==> config.mk <==
export PLATFORM = asap7
export DESIGN_NAME = cnn_argmax_top2
export DESIGN_NICKNAME = d
export VERILOG_FILES = /design/src/rtl/cnn_pkg.sv /design/src/rtl/cnn_top2_update.sv /design/src/rtl/cnn_argmax_top2.sv
export SDC_FILE = /design/constraint.sdc
export NUM_CORES = 1
export LEC_CHECK = 0
export ABC_AREA = 1
export BUFFER_PORTS_ARGS = -buffer_cell BUFx2_ASAP7_75t_R
export CAP_MARGIN = 25
export CORE_MARGIN = 0.5
export CORE_UTILIZATION = 44
export CORNER = WC
export CTS_CLUSTER_SIZE = 8
export DETAILED_ROUTE_END_ITERATION = 16
export HOLD_SLACK_MARGIN = 12.0
export PLACE_DENSITY = 0.65
export SETUP_SLACK_MARGIN = 40.0
export SYNTH_ARGS = -nofsm -noshare
export SYNTH_HDL_FRONTEND = slang
export SYNTH_SLANG_ARGS = --single-unit
==> constraint.sdc <==
# times in ps, capacitances in fF
create_clock -name clk -period 1098 [get_ports clk]
set_input_delay 54.9 -clock clk [delete_from_list [all_inputs] [get_ports clk]]
set_output_delay 54.9 -clock clk [all_outputs]
set_load 2 [all_outputs]
==> src/rtl/cnn_pkg.sv <==
// Shared CNN definitions: default score geometry and the argmax FSM state encoding.
package cnn_pkg;

  localparam int BITWIDTH         = 8;
  localparam int FC1_OUTPUT_UNITS = 10;
  localparam int DEF_SCORE_WIDTH  = BITWIDTH * 2;
  localparam int DEF_NUM_CLASSES  = FC1_OUTPUT_UNITS;

  typedef enum logic [1:0] {
    ST_IDLE = 2'd0,
    ST_SCAN = 2'd1,
    ST_DONE = 2'd2
  } argmax_state_t;

endpackage

==> src/rtl/cnn_top2_update.sv <==
// Folds one candidate score into a running best/second-best pair.
// Strict signed compares, so an earlier (lower) index wins every tie.
module cnn_top2_update
  import cnn_pkg::*;
#(
  parameter int SCORE_WIDTH = DEF_SCORE_WIDTH,
  parameter int IDX_WIDTH   = 4
) (
  input  logic [SCORE_WIDTH-1:0] cand_score,
  input  logic [IDX_WIDTH-1:0]   cand_idx,
  input  logic [SCORE_WIDTH-1:0] best_score,
  input  logic [IDX_WIDTH-1:0]   best_idx,
  input  logic [SCORE_WIDTH-1:0] second_score,
  input  logic [IDX_WIDTH-1:0]   second_idx,
  output logic [SCORE_WIDTH-1:0] new_best_score,
  output logic [IDX_WIDTH-1:0]   new_best_idx,
  output logic [SCORE_WIDTH-1:0] new_second_score,
  output logic [IDX_WIDTH-1:0]   new_second_idx
);

  always_comb begin
    new_best_score   = best_score;
    new_best_idx     = best_idx;
    new_second_score = second_score;
    new_second_idx   = second_idx;
    if ($signed(cand_score) > $signed(best_score)) begin
      new_best_score   = cand_score;
      new_best_idx     = cand_idx;
      new_second_score = best_score;
      new_second_idx   = best_idx;
    end else if ($signed(cand_score) > $signed(second_score)) begin
      new_second_score = cand_score;
      new_second_idx   = cand_idx;
    end
  end

endmodule

==> src/rtl/cnn_argmax_top2.sv <==
// Post-classifier argmax: snapshots the score vector, scans one class per enabled
// cycle, and offers winner, runner-up and margin over a valid/ready handshake.
module cnn_argmax_top2
  import cnn_pkg::*;
#(
  parameter int SCORE_WIDTH = DEF_SCORE_WIDTH,
  parameter int NUM_CLASSES = DEF_NUM_CLASSES,
  parameter int IDX_WIDTH   = 4
) (
  input  logic                               clk,
  input  logic                               rst_n,
  input  logic                               clken,
  input  logic [SCORE_WIDTH*NUM_CLASSES-1:0] scores_in,
  input  logic                               scores_valid,
  output logic                               busy,
  output logic                               overrun,
  output logic [IDX_WIDTH-1:0]               class_idx,
  output logic [SCORE_WIDTH-1:0]             class_score,
  output logic [IDX_WIDTH-1:0]               runner_idx,
  output logic [SCORE_WIDTH:0]               margin,
  output logic                               result_valid,
  input  logic                               result_ready
);

  localparam logic [IDX_WIDTH-1:0] LAST_IDX       = IDX_WIDTH'(NUM_CLASSES - 1);
  localparam logic [IDX_WIDTH-1:0] FIRST_SCAN_IDX = IDX_WIDTH'(2);
  localparam bit                   TWO_CLASS      = (NUM_CLASSES == 2);

  argmax_state_t                      state;
  logic [SCORE_WIDTH*NUM_CLASSES-1:0] snapshot;
  logic [IDX_WIDTH-1:0]               k;
  logic [SCORE_WIDTH-1:0]             best_score, second_score;
  logic [IDX_WIDTH-1:0]               best_idx, second_idx;

  logic [SCORE_WIDTH-1:0] cand_score, cur_best_score, cur_second_score;
  logic [IDX_WIDTH-1:0]   cand_idx, cur_best_idx, cur_second_idx;
  logic [SCORE_WIDTH-1:0] upd_best_score, upd_second_score;
  logic [IDX_WIDTH-1:0]   upd_best_idx, upd_second_idx;
  logic [SCORE_WIDTH:0]   margin_next;
  logic                   handshake, capture, finish, overrun_next;

  assign busy         = (state != ST_IDLE);
  assign handshake    = (state == ST_DONE) && result_ready;
  assign capture      = clken && scores_valid && ((state == ST_IDLE) || handshake);
  assign finish       = capture ? TWO_CLASS : ((state == ST_SCAN) && clken && (k == LAST_IDX));
  assign overrun_next = clken && scores_valid && (state != ST_IDLE) && !capture;

  // Seeding reuses the update step: class 1 is the candidate against a pair
  // preloaded as (0, 1), which yields best/second for the first two classes.
  always_comb begin
    if (state == ST_SCAN) begin
      cand_score       = snapshot[int'(k)*SCORE_WIDTH +: SCORE_WIDTH];
      cand_idx         = k;
      cur_best_score   = best_score;
      cur_best_idx     = best_idx;
      cur_second_score = second_score;
      cur_second_idx   = second_idx;
    end else begin
      cand_score       = scores_in[SCORE_WIDTH +: SCORE_WIDTH];
      cand_idx         = IDX_WIDTH'(1);
      cur_best_score   = scores_in[0 +: SCORE_WIDTH];
      cur_best_idx     = '0;
      cur_second_score = scores_in[SCORE_WIDTH +: SCORE_WIDTH];
      cur_second_idx   = IDX_WIDTH'(1);
    end
  end

  cnn_top2_update #(
    .SCORE_WIDTH(SCORE_WIDTH),
    .IDX_WIDTH  (IDX_WIDTH)
  ) u_update (
    .cand_score      (cand_score),
    .cand_idx        (cand_idx),
    .best_score      (cur_best_score),
    .best_idx        (cur_best_idx),
    .second_score    (cur_second_score),
    .second_idx      (cur_second_idx),
    .new_best_score  (upd_best_score),
    .new_best_idx    (upd_best_idx),
    .new_second_score(upd_second_score),
    .new_second_idx  (upd_second_idx)
  );

  assign margin_next = {upd_best_score[SCORE_WIDTH-1], upd_best_score}
                     - {upd_second_score[SCORE_WIDTH-1], upd_second_score};

  always_ff @(posedge clk or negedge rst_n) begin
    if (!rst_n) begin
      state        <= ST_IDLE;
      snapshot     <= '0;
      k            <= '0;
      best_score   <= '0;
      best_idx     <= '0;
      second_score <= '0;
      second_idx   <= '0;
      overrun      <= 1'b0;
      class_idx    <= '0;
      class_score  <= '0;
      runner_idx   <= '0;
      margin       <= '0;
      result_valid <= 1'b0;
    end else begin
      overrun <= overrun_next;

      if (finish) begin
        class_idx    <= upd_best_idx;
        class_score  <= upd_best_score;
        runner_idx   <= upd_second_idx;
        margin       <= margin_next;
        result_valid <= 1'b1;
      end else if (handshake) begin
        result_valid <= 1'b0;
      end

      if (capture) begin
        snapshot     <= scores_in;
        best_score   <= upd_best_score;
        best_idx     <= upd_best_idx;
        second_score <= upd_second_score;
        second_idx   <= upd_second_idx;
        k            <= FIRST_SCAN_IDX;
        state        <= TWO_CLASS ? ST_DONE : ST_SCAN;
      end else begin
        case (state)
          ST_SCAN: begin
            if (clken) begin
              best_score   <= upd_best_score;
              best_idx     <= upd_best_idx;
              second_score <= upd_second_score;
              second_idx   <= upd_second_idx;
              k            <= k + IDX_WIDTH'(1);
              if (k == LAST_IDX) state <= ST_DONE;
            end
          end
          ST_DONE: begin
            if (result_ready) state <= ST_IDLE;
          end
          default: ;
        endcase
      end
    end
  end

endmodule

==> asap7_excerpts/config.mk <==
# Excerpt of asap7/config.mk
# A value set with ?= is a default, which the design's own settings replace.
export DONT_USE_CELLS          = *x1p*_ASAP7* *xp*_ASAP7*
export DONT_USE_CELLS          += SDF* ICG*
export MIN_ROUTING_LAYER       ?= M2
export MIN_CLK_ROUTING_LAYER   ?= M4
export MAX_ROUTING_LAYER       ?= M7
==> asap7_excerpts/tech.lef <==
# Excerpt of asap7/lef/asap7_tech_1x_201209.lef
LAYER M1
  TYPE ROUTING ;
  DIRECTION VERTICAL ;
  PITCH 0.036 ;
  WIDTH 0.018 ;
END M1
LAYER M2
  TYPE ROUTING ;
  DIRECTION HORIZONTAL ;
  WIDTH 0.018 ;
  PITCH 0.045 0.036 ;
END M2
LAYER M3
  TYPE ROUTING ;
  DIRECTION VERTICAL ;
  PITCH 0.036 ;
  WIDTH 0.018 ;
END M3
LAYER M4
  TYPE ROUTING ;
  DIRECTION HORIZONTAL ;
  PITCH 0.048 ;
  WIDTH 0.024 ;
END M4
LAYER M5
  TYPE ROUTING ;
  DIRECTION VERTICAL ;
  PITCH 0.048 ;
  WIDTH 0.024 ;
END M5
LAYER M6
  TYPE ROUTING ;
  DIRECTION HORIZONTAL ;
  PITCH 0.064 ;
  WIDTH 0.032 ;
END M6
LAYER M7
  TYPE ROUTING ;
  DIRECTION VERTICAL ;
  PITCH 0.064 ;
  WIDTH 0.032 ;
  TYPE ROUTING ;
  DIRECTION VERTICAL ;
END M7
# Excerpt of asap7/lef/asap7sc7p5t_28_R_1x_220121a.lef
SITE asap7sc7p5t
  CLASS CORE ;
  SIZE 0.054 BY 0.270 ;
END asap7sc7p5t
==> asap7_excerpts/setRC.tcl <==
# Excerpt of asap7/setRC.tcl
# kohm/um and fF/um, for estimates until the routed wires are extracted.
set_layer_rc -layer M2 -resistance 4.62311E-02 -capacitance 1.84542E-01
set_layer_rc -layer M3 -resistance 3.63251E-02 -capacitance 1.53955E-01
set_layer_rc -layer M4 -resistance 2.03083E-02 -capacitance 1.89434E-01
set_layer_rc -layer M5 -resistance 1.93005E-02 -capacitance 1.71593E-01
set_layer_rc -layer M6 -resistance 1.18619E-02 -capacitance 1.76146E-01
set_layer_rc -layer M7 -resistance 1.25311E-02 -capacitance 1.47030E-01
set_wire_rc -signal -resistance 3.23151E-02 -capacitance 1.73323E-01
set_wire_rc -clock -resistance 5.13971E-02 -capacitance 1.44549E-01
==> asap7_excerpts/cells.lib <==
/* An excerpt, not the whole library; the values are those that the flow read. Cells: for some kinds
   of gate, the type with the most instances after synthesis of run 1. Some cells of the worst setup
   path after synthesis of run 1 are included. Some of that path's arcs have their delay table, with
   only the index points near the path's slews and loads. Where several tables fit an arc's edges,
   the slowest sets its delay; tables that set no delay on this path are left out. The other tables
   are samples, cut to their first index points. Units and nominal conditions, the same in each
   file, are given once. Everything else is left out. */
/* asap7/lib/NLDM/asap7sc7p5t_AO_RVT_SS_nldm_211120.lib.gz */
library (asap7sc7p5t_AO_RVT_SS_nldm_211120) {
  delay_model : table_lookup;
  capacitive_load_unit (1,ff);
  leakage_power_unit : "1pW";
  time_unit : "1ps";
  voltage_unit : "1V";
  nom_temperature : 100;
  nom_voltage : 0.63;
  operating_conditions (PVT_0P63V_100C) {
    process : 1;
    temperature : 100;
    voltage : 0.63;
  }
  lu_table_template (delay_template_7x7_x1) {
    variable_1 : input_net_transition;
    variable_2 : total_output_net_capacitance;
  }
  cell (AO21x1_ASAP7_75t_R) {
    area : 0.08748;
    leakage_power () {
      value : 1595.57;
    }
    pin (Y) {
      direction : output;
      function : "(A1 * A2) + (B)";
      max_capacitance : 46.08;
    }
    pin (A1) {
      direction : input;
      capacitance : 0.514506;
      rise_capacitance : 0.514506;
      fall_capacitance : 0.50706;
    }
    pin (A2) {
      direction : input;
      capacitance : 0.528252;
      rise_capacitance : 0.528014;
      fall_capacitance : 0.528252;
    }
    pin (B) {
      direction : input;
      capacitance : 0.529141;
      rise_capacitance : 0.525341;
      fall_capacitance : 0.529141;
    }
  }
  cell (AOI21x1_ASAP7_75t_R) {
    area : 0.11664;
    pin (Y) {
      direction : output;
      function : "(!A1 * !B) + (!A2 * !B)";
      max_capacitance : 23.04;
      timing () {
        related_pin : "B";
        timing_sense : negative_unate;
        timing_type : combinational;
        when : "(A1 * !A2)";
        cell_rise (delay_template_7x7_x1) {
          index_1 ("20, 40");
          index_2 ("0.72, 1.44, 2.88");
          values ( \
            "19.4792, 24.1901, 33.5064", \
            "24.5949, 30.3571, 39.7861" \
          );
        }
      }
    }
    pin (A1) {
      direction : input;
      capacitance : 1.02945;
      rise_capacitance : 1.02081;
      fall_capacitance : 1.02945;
    }
    pin (A2) {
      direction : input;
      capacitance : 0.885352;
      rise_capacitance : 0.885352;
      fall_capacitance : 0.883103;
    }
    pin (B) {
      direction : input;
      capacitance : 1.06635;
      rise_capacitance : 1.06635;
      fall_capacitance : 1.06424;
    }
  }
}
/* asap7/lib/NLDM/asap7sc7p5t_INVBUF_RVT_SS_nldm_220122.lib.gz */
library (asap7sc7p5t_INVBUF_RVT_SS_nldm_211120) {
  lu_table_template (delay_template_7x7_x1) {
    variable_1 : input_net_transition;
    variable_2 : total_output_net_capacitance;
  }
  cell (BUFx6f_ASAP7_75t_R) {
    area : 0.1458;
    pin (Y) {
      direction : output;
      function : "A";
      max_capacitance : 184.32;
      timing () {
        related_pin : "A";
        timing_sense : positive_unate;
        timing_type : combinational;
        cell_rise (delay_template_7x7_x1) {
          index_1 ("40, 80, 160");
          index_2 ("11.52, 23.04");
          values ( \
            "43.1712, 55.8653", \
            "52.7456, 65.4894", \
            "66.3618, 79.146" \
          );
        }
      }
    }
    pin (A) {
      direction : input;
      capacitance : 1.11924;
      rise_capacitance : 1.11924;
      fall_capacitance : 1.11802;
    }
  }
  cell (INVx1_ASAP7_75t_R) {
    area : 0.04374;
    leakage_power () {
      value : 707.158;
    }
    pin (Y) {
      direction : output;
      function : "!A";
      max_capacitance : 46.08;
      timing () {
        related_pin : "A";
        timing_sense : negative_unate;
        timing_type : combinational;
        cell_fall (delay_template_7x7_x1) {
          index_1 ("20, 40");
          index_2 ("1.44, 2.88, 5.76");
          values ( \
            "17.2632, 24.2587, 38.2193", \
            "23.5335, 31.9242, 45.8725" \
          );
        }
      }
    }
    pin (A) {
      direction : input;
      capacitance : 0.578766;
      rise_capacitance : 0.578766;
      fall_capacitance : 0.578112;
    }
  }
}
/* asap7/lib/NLDM/asap7sc7p5t_OA_RVT_SS_nldm_211120.lib.gz */
library (asap7sc7p5t_OA_RVT_SS_nldm_211120) {
  lu_table_template (delay_template_7x7_x1) {
    variable_1 : input_net_transition;
    variable_2 : total_output_net_capacitance;
  }
  cell (OA21x2_ASAP7_75t_R) {
    area : 0.10206;
    pin (Y) {
      direction : output;
      function : "(A1 * B) + (A2 * B)";
      max_capacitance : 92.16;
      timing () {
        related_pin : "A2";
        timing_sense : positive_unate;
        timing_type : combinational;
        cell_rise (delay_template_7x7_x1) {
          index_1 ("40, 80, 160");
          index_2 ("1.44, 2.88");
          values ( \
            "40.7443, 46.4653", \
            "50.5105, 56.3339", \
            "64.0367, 69.9439" \
          );
        }
      }
    }
    pin (A1) {
      direction : input;
      capacitance : 0.513005;
      rise_capacitance : 0.508331;
      fall_capacitance : 0.513005;
    }
    pin (A2) {
      direction : input;
      capacitance : 0.542924;
      rise_capacitance : 0.542924;
      fall_capacitance : 0.542145;
    }
    pin (B) {
      direction : input;
      capacitance : 0.531608;
      rise_capacitance : 0.531608;
      fall_capacitance : 0.525547;
    }
  }
}
/* asap7/lib/NLDM/asap7sc7p5t_SEQ_RVT_SS_nldm_220123.lib */
library (asap7sc7p5t_SEQ_RVT_SS_nldm_220123) {
  power_lut_template (passive_power_template_7x1) {
    variable_1 : input_transition_time;
  }
  cell (DFFASRHQNx1_ASAP7_75t_R) {
    area : 0.37908;
    leakage_power () {
      value : 4004.39;
    }
    pin (QN) {
      direction : output;
      function : "IQN";
      max_capacitance : 46.08;
    }
    pin (CLK) {
      direction : input;
      capacitance : 0.433982;
      rise_capacitance : 0.433982;
      fall_capacitance : 0.433396;
      internal_power () {
        when : "(!D * !RESETN * !SETN * !QN)";
        rise_power (passive_power_template_7x1) {
          index_1 ("5, 10");
          values ( \
            "0.212268, 0.210696" \
          );
        }
      }
    }
    pin (D) {
      direction : input;
      capacitance : 0.527811;
      rise_capacitance : 0.527811;
      fall_capacitance : 0.521693;
    }
    pin (RESETN) {
      direction : input;
      capacitance : 0.704025;
      rise_capacitance : 0.704025;
      fall_capacitance : 0.701066;
    }
    pin (SETN) {
      direction : input;
      capacitance : 1.02641;
      rise_capacitance : 1.02641;
      fall_capacitance : 1.0259;
    }
    ff (IQN,IQNN) {
      clear : "!SETN";
      clocked_on : "CLK";
      next_state : "!D";
      preset : "!RESETN";
    }
  }
}
/* asap7/lib/NLDM/asap7sc7p5t_SIMPLE_RVT_SS_nldm_211120.lib.gz */
library (asap7sc7p5t_SIMPLE_RVT_SS_nldm_211120) {
  lu_table_template (delay_template_7x7_x1) {
    variable_1 : input_net_transition;
    variable_2 : total_output_net_capacitance;
  }
  cell (FAx1_ASAP7_75t_R) {
    area : 0.20412;
    pin (CON) {
      direction : output;
      function : "(!A * !B) + (!A * !CI) + (!B * !CI)";
      max_capacitance : 46.08;
    }
    pin (SN) {
      direction : output;
      function : "(A * B * !CI) + (A * !B * CI) + (!A * B * CI) + (!A * !B * !CI)";
      max_capacitance : 46.08;
      timing () {
        related_pin : "CI";
        timing_sense : non_unate;
        timing_type : combinational;
        cell_fall (delay_template_7x7_x1) {
          index_1 ("20, 40");
          index_2 ("0.72, 1.44");
          values ( \
            "60.3118, 82.4697", \
            "65.8908, 87.9102" \
          );
        }
      }
    }
    pin (A) {
      direction : input;
      capacitance : 1.68142;
      rise_capacitance : 1.68142;
      fall_capacitance : 1.67812;
    }
    pin (B) {
      direction : input;
      capacitance : 1.83977;
      rise_capacitance : 1.83875;
      fall_capacitance : 1.83977;
    }
    pin (CI) {
      direction : input;
      capacitance : 1.3961;
      rise_capacitance : 1.3915;
      fall_capacitance : 1.3961;
    }
  }
  cell (NAND2x1_ASAP7_75t_R) {
    area : 0.08748;
    leakage_power () {
      value : 1019.9;
    }
    pin (Y) {
      direction : output;
      function : "(!A) + (!B)";
      max_capacitance : 46.08;
      timing () {
        related_pin : "B";
        timing_sense : negative_unate;
        timing_type : combinational;
        cell_rise (delay_template_7x7_x1) {
          index_1 ("20, 40, 80");
          index_2 ("1.44, 2.88");
          values ( \
            "22.3197, 31.8669", \
            "29.3877, 39.2225", \
            "39.3122, 52.6255" \
          );
        }
      }
    }
    pin (A) {
      direction : input;
      capacitance : 0.924899;
      rise_capacitance : 0.924899;
      fall_capacitance : 0.89242;
    }
    pin (B) {
      direction : input;
      capacitance : 0.924444;
      rise_capacitance : 0.924352;
      fall_capacitance : 0.924444;
    }
  }
  cell (NOR2x1_ASAP7_75t_R) {
    area : 0.08748;
    leakage_power () {
      value : 1352.53;
    }
    pin (Y) {
      direction : output;
      function : "(!A * !B)";
      max_capacitance : 46.08;
    }
    pin (A) {
      direction : input;
      capacitance : 0.940205;
      rise_capacitance : 0.913092;
      fall_capacitance : 0.940205;
    }
    pin (B) {
      direction : input;
      capacitance : 0.955654;
      rise_capacitance : 0.955654;
      fall_capacitance : 0.953931;
    }
  }
  cell (XNOR2x2_ASAP7_75t_R) {
    area : 0.16038;
    pin (Y) {
      direction : output;
      function : "(A * B) + (!A * !B)";
      max_capacitance : 92.16;
      timing () {
        related_pin : "A";
        timing_sense : negative_unate;
        timing_type : combinational;
        when : "!B";
        cell_fall (delay_template_7x7_x1) {
          index_1 ("20, 40, 80");
          index_2 ("2.88, 5.76");
          values ( \
            "61.532, 70.52", \
            "67.681, 76.6786", \
            "76.5282, 85.5282" \
          );
        }
      }
    }
    pin (A) {
      direction : input;
      capacitance : 0.902191;
      rise_capacitance : 0.901377;
      fall_capacitance : 0.902191;
    }
    pin (B) {
      direction : input;
      capacitance : 0.858791;
      rise_capacitance : 0.858791;
      fall_capacitance : 0.773648;
    }
  }
}
# After elaboration in Yosys (flattened, before gate mapping)
# Cells that the tools add are included.
[word_totals]
reg_bits = 249
[op_classes]
muxes = 35
n_shift = 1
reduce_logical = 17
eq_ne = 6
addsub = 2
magnitude_cmp = 2
[ops]
columns = ["cell", "count"]
rows = [
  ["$mux W16", 12],
  ["$shiftx A160 B9 Y16", 1],
  ["$mux W4", 15],
  ["$gt A16 B16 Y1", 2],
  ["$sub A16 B16 Y17", 1],
  ["$mux W2", 4],
  ["$reduce_bool A2 Y1", 4],
  ["$logic_and A1 B1 Y1", 7],
  ["$ne A3 B3 Y1 const B", 2],
  ["$add A4 B1 Y4 const B", 1],
  ["$eq A4 B4 Y1 const B", 1],
  ["$pmux W2 S2", 1],
  ["$reduce_and A4 Y1", 1],
  ["$mux W1", 3],
  ["$ne A3 B2 Y1 const B", 1],
  ["$reduce_bool A3 Y1", 1],
  ["$eq A2 B1 Y1 const B", 1],
  ["$eq A2 B2 Y1 const B", 1],
  ["$logic_not A2 Y1", 1],
  ["$reduce_and A2 Y1", 1],
  ["$logic_not A1 Y1", 1],
  ["$logic_or A1 B1 Y1", 1],
]

# Longest topological paths before layout
# Gate-level depths: netlist of run 1.
[depth]
depth_word = 8
mapped_depth = 31
depth_no_buf = 28

# Modules after synthesis
# From an unflattened synthesis of run 1, not the netlist that was laid out.
[hier_totals]
cells_unflattened = 1827
area_unflattened_um2 = 240.993
[by_module_without_submodules]
columns = ["mod", "area_per_inst_um2", "cells_each", "instances"]
rows = [
  ["cnn_argmax_top2", 198.696, 1431, 1],
  ["cnn_top2_update", 42.297, 396, 1],
]

# Worst setup path after synthesis of run 1
# No wires, ideal clock.
[synth_path]
path_kind = "flip-flop to flip-flop"
from = "register state[1]"
to = "register margin[15]"
t_arrival_ps = 1044.7
setup_time_ps = 34.8
slack_ps = 18.5
stages_incl_launch_ff = 28
n_path_buf = 2
cell_sequence = "DFFASRHQNx1 > INVx1 > NOR2x1 > INVx3 > BUFx3 > OA21x2 > INVx1 > AOI21x1 > INVx1 > NAND2x1 > NOR2x1 > NAND2x1 > INVx1 > NAND2x1 > OAI21x1 > AOI21x1 > BUFx6f > NAND2x1 > NAND2x2 > XNOR2x2 > NOR2x2 > AND2x2 > OAI21x1 > OAI21x1 > AO21x1 > FAx1 > NOR2x1 > AO21x1"
[synth_between]
elab_chain_len = 6
[synth_rtl]
columns = ["element", "line_no", "text"]
rows = [
  ["start, declared", "cnn_argmax_top2.sv:29", "argmax_state_t state;"],
  ["start signal, assigned", "cnn_argmax_top2.sv:122", "state <= TWO_CLASS ? ST_DONE : ST_SCAN;"],
  ["$eq A2 B1 Y1", "cnn_argmax_top2.sv:45, cnn_argmax_top2.sv:51", ""],
  ["$mux W16", "cnn_argmax_top2.sv:51", "if (state == ST_SCAN) begin"],
  ["$gt A16 B16 Y1", "cnn_top2_update.sv:31", "end else if ($signed(cand_score) > $signed(second_score)) begin"],
  ["$mux W16", "cnn_top2_update.sv:31", ""],
  ["$mux W16", "cnn_top2_update.sv:26", "if ($signed(cand_score) > $signed(best_score)) begin"],
  ["$sub A16 B16 Y17", "cnn_argmax_top2.sv:85", "- {upd_second_score[SCORE_WIDTH-1], upd_second_score};"],
  ["end signal, assigned", "cnn_argmax_top2.sv:109", "margin <= margin_next;"],
  ["end, declared", "cnn_argmax_top2.sv:20", "output logic [SCORE_WIDTH:0] margin,"],
]
# Several ways; a longest one is shown, not always the timed one.
# A chain may end at the register's enable or synchronous reset.

# Worst setup path in the final report of run 1
[layout_path]
from = "register k[0]"
to = "register margin[15]"
[layout_between]
elab_chain_len = 6
[layout_rtl]
columns = ["element", "line_no", "text"]
rows = [
  ["start, declared", "cnn_argmax_top2.sv:31", "logic [IDX_WIDTH-1:0] k;"],
  ["start signal, assigned", "cnn_argmax_top2.sv:131", "k <= k + IDX_WIDTH'(1);"],
  ["$shiftx A160 B9 Y16", "cnn_argmax_top2.sv:52", "cand_score = snapshot[int'(k)*SCORE_WIDTH +: SCORE_WIDTH];"],
  ["$mux W16", "cnn_argmax_top2.sv:51", ""],
  ["$gt A16 B16 Y1", "cnn_top2_update.sv:31", ""],
  ["$mux W16", "cnn_top2_update.sv:31", ""],
  ["$mux W16", "cnn_top2_update.sv:26", ""],
  ["$sub A16 B16 Y17", "cnn_argmax_top2.sv:85", ""],
]
# Several ways; a longest one is shown, not always the timed one.

# Use of the excerpt's cells after synthesis of run 1
[synth_cell_usage]
columns = ["lib_cell", "count", "total_area_um2"]
rows = [
  ["NOR2x1", 336, 29.393],
  ["AO21x1", 250, 21.870],
  ["DFFASRHQNx1", 249, 94.391],
  ["INVx1", 233, 10.191],
  ["NAND2x1", 171, 14.959],
  ["AOI21x1", 146, 17.029],
  ["OA21x2", 39, 3.980],
  ["BUFx6f", 16, 2.333],
  ["XNOR2x2", 6, 0.962],
  ["FAx1", 2, 0.408],
  ["types not in the excerpt (29)", 506, 57.708],
  ["all cells", 1954, 253.225],
]

# Worst setup path after synthesis of run 1, arc by arc
# No wires, ideal clock.
[synth_path_start]
path_kind = "flip-flop to flip-flop"
launch_clock_arrival_ps = 0.0
[synth_arcs]
columns = ["lib_cell", "arc", "edges", "input_transition_ps", "fanout", "load_fF", "arc_delay_ps"]
rows = [
  ["DFFASRHQNx1", "CLK -> QN", "rise -> fall", 0.0, 8, 4.08, 110.6],
  ["INVx1", "A -> Y", "fall -> rise", 71.4, 3, 1.98, 39.0],
  ["NOR2x1", "B -> Y", "rise -> fall", 47.1, 4, 4.67, 45.2],
  ["INVx3", "A -> Y", "fall -> rise", 60.4, 10, 7.45, 39.7],
  ["BUFx3", "A -> Y", "rise -> rise", 49.6, 10, 7.28, 50.1],
  ["OA21x2", "A2 -> Y", "rise -> rise", 41.1, 3, 2.40, 44.8],
  ["INVx1", "A -> Y", "rise -> fall", 25.9, 3, 3.02, 27.2],
  ["AOI21x1", "B -> Y", "fall -> rise", 34.7, 2, 1.61, 29.8],
  ["INVx1", "A -> Y", "rise -> fall", 38.1, 2, 1.95, 25.9],
  ["NAND2x1", "B -> Y", "fall -> rise", 28.1, 2, 1.91, 28.4],
  ["NOR2x1", "B -> Y", "rise -> fall", 42.7, 1, 0.89, 22.4],
  ["NAND2x1", "A -> Y", "fall -> rise", 21.0, 2, 1.49, 25.8],
  ["(+4 left out)", "n/a", "n/a", "n/a", "n/a", "n/a", "n/a"],
  ["BUFx6f", "A -> Y", "rise -> rise", 114.1, 10, 15.16, 62.6],
  ["NAND2x1", "B -> Y", "rise -> fall", 44.3, 1, 1.91, 26.1],
  ["NAND2x2", "B -> Y", "fall -> rise", 29.8, 4, 2.84, 25.8],
  ["XNOR2x2", "A -> Y", "rise -> fall", 32.7, 3, 3.65, 67.9],
  ["NOR2x2", "A -> Y", "fall -> rise", 29.8, 3, 2.44, 23.6],
  ["AND2x2", "B -> Y", "rise -> rise", 29.1, 2, 1.69, 36.7],
  ["OAI21x1", "B -> Y", "rise -> fall", 20.5, 1, 0.87, 17.1],
  ["OAI21x1", "A2 -> Y", "fall -> rise", 20.2, 2, 1.92, 26.7],
  ["AO21x1", "A1 -> Y", "rise -> rise", 39.7, 1, 1.39, 37.4],
  ["FAx1", "CI -> SN", "rise -> fall", 26.9, 1, 0.94, 69.0],
  ["NOR2x1", "A -> Y", "fall -> rise", 50.5, 1, 0.53, 21.9],
  ["AO21x1", "B -> Y", "rise -> rise", 25.9, 1, 0.53, 25.4],
]
[synth_path_end]
t_arrival_ps = 1044.7
t_required_ps = 1063.2
slack_ps = 18.5

==> results of run 1 <==
## cell usage after synthesis (5+ instances only)
cell	count	area, um^2
BUFx6f	16	2.33
NAND2x1	171	15.0
AND3x1	18	1.57
NAND2x2	27	3.94
OR2x2	7	0.612
DFFASRHQNx1	249	94.4
OR3x1	15	1.31
OA21x2	39	3.98
XOR2x2	39	6.25
OAI22x1	10	1.46
XNOR2x2	6	0.962
AND2x2	70	6.12
AO21x1	250	21.9
AOI22x1	5	0.729
NOR3x1	6	0.962
NAND3x1	18	2.89
AOI21x1	146	17.0
OAI21x1	162	18.9
AOI211x1	17	2.97
BUFx4f	5	0.583
NOR2x2	5	0.729
NOR2x1	336	29.4
BUFx2	72	5.25
BUFx3	9	0.787
INVx1	233	10.2
## cells in the final DEF, fill, tap and decap left out, types with 39 or more instances in the layout
cell,instances
AOI21x1,146
NAND2x1,166
OAI21x1,162
TIEHIx1,249
OA21x2,39
AND2x2,69
XOR2x2,39
NOR2x1,334
AO21x1,250
DFFASRHQNx1,249
BUFx3,40
INVx1,229
BUFx2,792
## state kept, by name, summed over array words and instances, names as in the netlist
signal	flops
class_score	16
margin	17
snapshot	160
second_idx	4
state	2
second_score	16
result_valid	1
class_idx	4
k	4
overrun	1
runner_idx	4
best_score	16
best_idx	4
## routing by layer
layer | part of all wire (%) | global-route usage, % | routed length (um)
M7 | 0 | 0 | 0
M6 | 0 | 0 | 0
M5 | 2.4 | 2.22 | 168
M4 | 11 | 3.51 | 740
M3 | 50 | 28.1 | 3500
M2 | 37 | 32.2 | 2560
## what timing repair did
item,in CTS,in global routing
endpoints found under the hold margin,225,3
setup endpoints to repair,9,14
cloned,3,0
hold buffers,474,3
setup buffers,25,18
pin swaps,29,32
## cell families (layout without fill, tap and decap cells)
group / count (synthesis) / in the layout / share of synthesized area (%)
adder cells (fa/ha/maj): 2 / 2 / 0.161
XOR/XNOR: 50 / 50 / 3.20
AO/OA/AOI/OAI: 632 / 632 / 26.6
flip-flops: 249 / 249 / 37.3
buffers and inverters: 346 / 1161 / 8.04
other: 1 / 249 / 0.0173
AND/OR/NAND/NOR: 674 / 675 / 24.7
## worst register-to-register path: cells and delay by family (launching register included)
kind                     cells  stage delay [ps]
AND/OR/NAND/NOR              9              253
flip-flops                   1               97
adder cells (fa/ha/maj)      1               74
buffers and inverters        4              174
XOR/XNOR                     2              125
AO/OA/AOI/OAI               10              321
## final cells by class
cell class	instances	area, um^2
Fill cell	3003	227
Clock inverter	4	1.47
Tie cell	249	10.9
Inverter	240	10.8
Multi-Input combinational cell	1359	139
Clock buffer	38	11.2
Timing Repair Buffer	879	68.2
Tap cell	176	5.13
Sequential cell	249	94.4
## how the worst max path moves through the flow
stage,from,to,depth (start not counted)
6_report,k[0],margin[15],26
5_1_grt,k[0],margin[15],28
4_1_cts,k[0],margin[15],26
3_5_place_dp,k[0],margin[15],25
3_3_place_gp,k[0],margin[15],25
2_1_floorplan,k[0],margin[15],27
## stage by stage
step	TNS, ps	instances	utilization (%)	instance area [um^2]	worst slack [ps]
global placement	0	2629	50.6	288	15.2
detailed placement	-0.0516	2629	50.6	288	-0.0516
CTS	0	3173	59.6	339	17.8
floorplan	0	2202	-	264	26.9
finish	0	3194	60.0	341	13.3
global route	-21.6	3194	60.0	341	-21.6
==> flow_summary.yaml, run 1 <==
route:
  drc: 0
  routed_via_density: 6.61
  postRouteAntennaNets: 0
  totalWireLength_um: 6960
  post_drt_wl_per_cell_um: 2.18
  vias: 21100
  drt_first_pass_iters: 4
  dr.first_iter.drc_count: 394
floorplanning:
  ios: 209
  core_area_um2: 568
  initial_core_util_pct: 44.6
  die_y_um: 25.0
  rows: 88
  die_w_um: 25.0
  die_area_um2: 624
timing:
  worst_slew_pin_slew_ps: 281
  hold_violations: 0
  finalCritPeriodShare_pct: 98.8
  final.setup_skew_ps: 15.7
  fmax_mhz: 922
  rsz0062_at_grt: "true"
  fin_crit_ps: 1085
  setup_viol: 0
  whs_ps: 14.1
  maxSlewHeadroom_pct: 12.3
  drv_slew: 0
setup_path:
  cp_max_fo: 7
  cp-start-kind: "flop"
  cp_num_buf_inv: 4
  critical_path_class: "flop to flop"
  path_delay_family: "compound AO/OA/AOI/OAI gates"
  arrival_ps: 1179
  crit_slowest_cell: "DFFASRHQNx1"
  r2r.worst_path.cells: 26
  endpoint_kind: "flop"
  reg2reg_slack_ps: 13
  slowest_delay_ps: 97
  worstPathRequired_ps: 1192
  timing.rr.end: "margin[15]"
  rr_startpoint: "k[0]"
  cpMostUsedCell: "OAI21x1"
min_path:
  hold_path.class: "primary input to flop"
  min_from: "scores_in[7]"
  holdPathStages: 4
  worstHoldEndpoint: "snapshot[7]"
cts:
  numCtsBuffers: 37
  cts_root_buf: "BUFx8"
  clock_sinks: 249
  ctsLongestPathBuffers: 3
  cts_tree: "built"
  cts-htree-levels: 2
  insertion_delay_ps: 137
  cts.reportedPaths.clkPinSlew_ps: 16
yosys:
  yosysWarnings: 1
  synth-async-reset-ratio_pct: 100
  synthCells: 1954
  synth_cell_type_count: 39
  ys.flop_type: "DFFASRHQNx1"
  ys_seq_elements: 249
  ys_seq_area_share_pct: 37.3
  syn-cell-area_um2: 253
  avgSynthCellArea_um2: 0.130
cells_and_area:
  drive_gt1_share_pct: 37.7
  diodes: 0
  nets: 3182
  areaGrowthSynthToFinish_pct: 34.7
global_routing:
  overflow: 0
  grt_pass1_vias: 19800
  grt_use_total_pct: 13.5
  grt_pass1_wl_um: 10500
  grt_max_degree: 99
placed_design:
  gp_congestion: 0.590
  port_buffers: 208
  dp_hpwl_um: 5060
run:
  drv_cap: 0
run_status:
  outcome: "completed"
Power of run 1 is not shown: default switching activity piles up to over one toggle a cycle in this logic, so the estimate is an artifact.
==> inputs of run 2 (changes only) <==
--- a/config.mk
+++ b/config.mk
@@ -5,7 +5,7 @@
 export SDC_FILE = /design/constraint.sdc
 export NUM_CORES = 1
 export LEC_CHECK = 0
-export ABC_AREA = 1
+export ABC_AREA = 0
 export BUFFER_PORTS_ARGS = -buffer_cell BUFx2_ASAP7_75t_R
 export CAP_MARGIN = 25
 export CORE_MARGIN = 0.5
==> run 2 against run 1 <==
  * The run now ends with negative setup slack unresolved
  * Global-route usage grew 0.77 points
  * Die area is 6.5% lower
  * Worst hold slack better by 3.5 ps
  * Register-to-register slack worse by 94 ps
  * Sequential cell count is the same
  * Core utilization increased by 2.1 points
  * Critical path type unchanged
==> flow_summary.yaml, run 2 <==
floorplanning:
  die_w_um: 24.2
  core_area_um2: 530
  initial_core_util_pct: 44.5
  die_y_um: 24.2
  die_area_um2: 584
  rows: 85
  ios: 209
cts:
  cts_tree: "built"
  insertion_delay_ps: 133
  cts.reportedPaths.clkPinSlew_ps: 15
  clock_sinks: 249
  ctsLongestPathBuffers: 3
  cts-htree-levels: 2
  numCtsBuffers: 37
  cts_root_buf: "BUFx8"
global_routing:
  overflow: 0
  grt_use_total_pct: 14.3
  grt_max_degree: 93
  grt_pass1_vias: 19300
  grt_pass1_wl_um: 10500
route:
  totalWireLength_um: 6970
  vias: 21200
  drc: 0
  postRouteAntennaNets: 0
  post_drt_wl_per_cell_um: 2.34
  dr.first_iter.drc_count: 545
  drt_first_pass_iters: 5
  routed_via_density: 7.09
run:
  drv_cap: 0
yosys:
  yosysTopAreaCell: "DFFASRHQNx1"
  synthCells: 1687
  synth_top_area_share_pct: 40.0
  synthTopCellsByCount: "AO21x1, DFFASRHQNx1, NOR2x1"
  ys_seq_elements: 249
  syn-cell-area_um2: 236
  yosysWarnings: 1
  avgSynthCellArea_um2: 0.140
  yosys-top-cells-area: "DFFASRHQNx1, AO21x1, NOR2x1"
  synth.most_common_cell: "AO21x1"
  ys.flop_type: "DFFASRHQNx1"
  synth-async-reset-ratio_pct: 100
  synth_cell_type_count: 51
  ys_seq_area_share_pct: 40.0
setup_path:
  critical_path_class: "flop to flop"
  path_delay_family: "compound AO/OA/AOI/OAI gates"
  cp_num_buf_inv: 2
  crit_slowest_cell: "DFFASRHQNx1"
  crit_chain: "BUFx6f -> BUFx12f -> AND2x2 -> AO21x1 -> AO221x1 -> OA221x2 -> AND2x2 -> OR5x1 -> OA211x2 -> OA211x2 -> OR2x6 -> OR3x1 -> OA211x2 -> XNOR2x1 -> OR4x1 -> OA31x2 -> OAI21x1 -> AO32x1 -> FAx1 -> NAND2x1 -> OA21x2"
  endpoint_kind: "flop"
  arrival_ps: 1271
  cp_max_fo: 11
  cp-start-kind: "flop"
  slowest_delay_ps: 104
  cpMostUsedCell: "OA211x2"
  worstPathRequired_ps: 1190
cells_and_area:
  final_common_cell: "BUFx2"
  largest-register: "snapshot"
  mostFrequentLayoutCells: "BUFx2, AO21x1, DFFASRHQNx1, TIEHIx1, NOR2x1"
  diodes: 0
  nets: 2977
  areaGrowthSynthToFinish_pct: 39.5
  utilization_pct: 62.1
  largest_register_ffs: 160
  drive_gt1_share_pct: 49.5
  reg.largest.list: "snapshot (160), margin (17)"
timing:
  hold_violations: 0
  fin_ws_ps: -81.1
  fmax_mhz: 848
  final.setup_skew_ps: 13.9
  fin_crit_ps: 1179
  drv_slew: 0
  finalCritPeriodShare_pct: 107
  setup_viol: 6
  fin_setup_tns_ps: -180
  worst_slew_pin_slew_ps: 281
  whs_ps: 17.5
  rsz0062_at_grt: "true"
  maxSlewHeadroom_pct: 12.2
placed_design:
  port_buffers: 208
  dp_hpwl_um: 4960
  gp_congestion: 0.613
run_status:
  violations: "negative setup slack"
  outcome: "finished, violations left"
min_path:
  hold_path.class: "primary input to flop"
-- run 2: kinds of logic after synthesis --
family | after synthesis | share of synthesized area [%]
and+or+nand+nor | 547 | 20.7
AOI/OAI and AO/OA | 610 | 28.9
DFF | 249 | 40.0
adders and majority gates | 15 | 0.895
xor gates and xnor gates | 50 | 3.44
buffers and inverters | 215 | 6.01
other | 1 | 0.0185
-- run 2: final timing paths --
path | cells past startpoint | from | slack, ps | to
setup / recovery | 21 | k[0] | -81 | margin[15]
hold / removal | 4 | scores_in[30] | 18 | snapshot[30]
setup reg to reg | 21 | k[0] | -81 | margin[15]
hold reg to reg | 1 | result_valid | 85 | result_valid
max in group asynchronous | 5 | rst_n | 852 | best_score[13]
min in group asynchronous | 4 | rst_n | 19 | runner_idx[3]
-- run 2: tightest hold or removal path: cells and delay by family --
| family | cells | cell delay, ps |
|---|---|---|
| AO/OA/AOI/OAI | 1 | 30 |
| buffers and inverters | 3 | 83 |
-- run 2: final cells by class --
class	count	area, um^2
fill	2670	201
multi-input combinational	1223	128
sequential	249	94.4
timing repair buffer	960	75.0
clock buffer	38	11.2
tie	249	10.9
tap	170	4.96
inverter	90	4.05
clock inverter	4	1.01
-- run 2: repair_timing --
action | in CTS | in global routing
setup buffers | 10 | 13
setup endpoints to repair | 11 | 13
pin swaps | 20 | 23
hold endpoints to repair | 233 | 2
hold buffers | 453 | 2
gates cloned | 5 | 1
-- run 2: per-stage QoR --
step	std cells	cell area [um^2]	setup WS, ps
detailed placement	2457	279	-71.7
global placement	2457	279	-61.1
finish	2983	329	-81.1
CTS	2967	327	-57.4
global route	2983	329	-105
floorplan	1935	248	-33.1
-- run 2: metal layers --
| layer | GRT usage, % | routed length [um] | vias to the layer above |
|---|---|---|---|
| M4 | 2.50 | 738 | 178 |
| M3 | 30.4 | 3560 | 1571 |
| M5 | 2.96 | 193 | 0 |
| M7 | 0 | 0 | - |
| M2 | 33.7 | 2490 | 11600 |
| M1 | - | - | 7792 |
| M6 | 0 | 0 | 0 |
Power of run 2 is left out for the same reason.
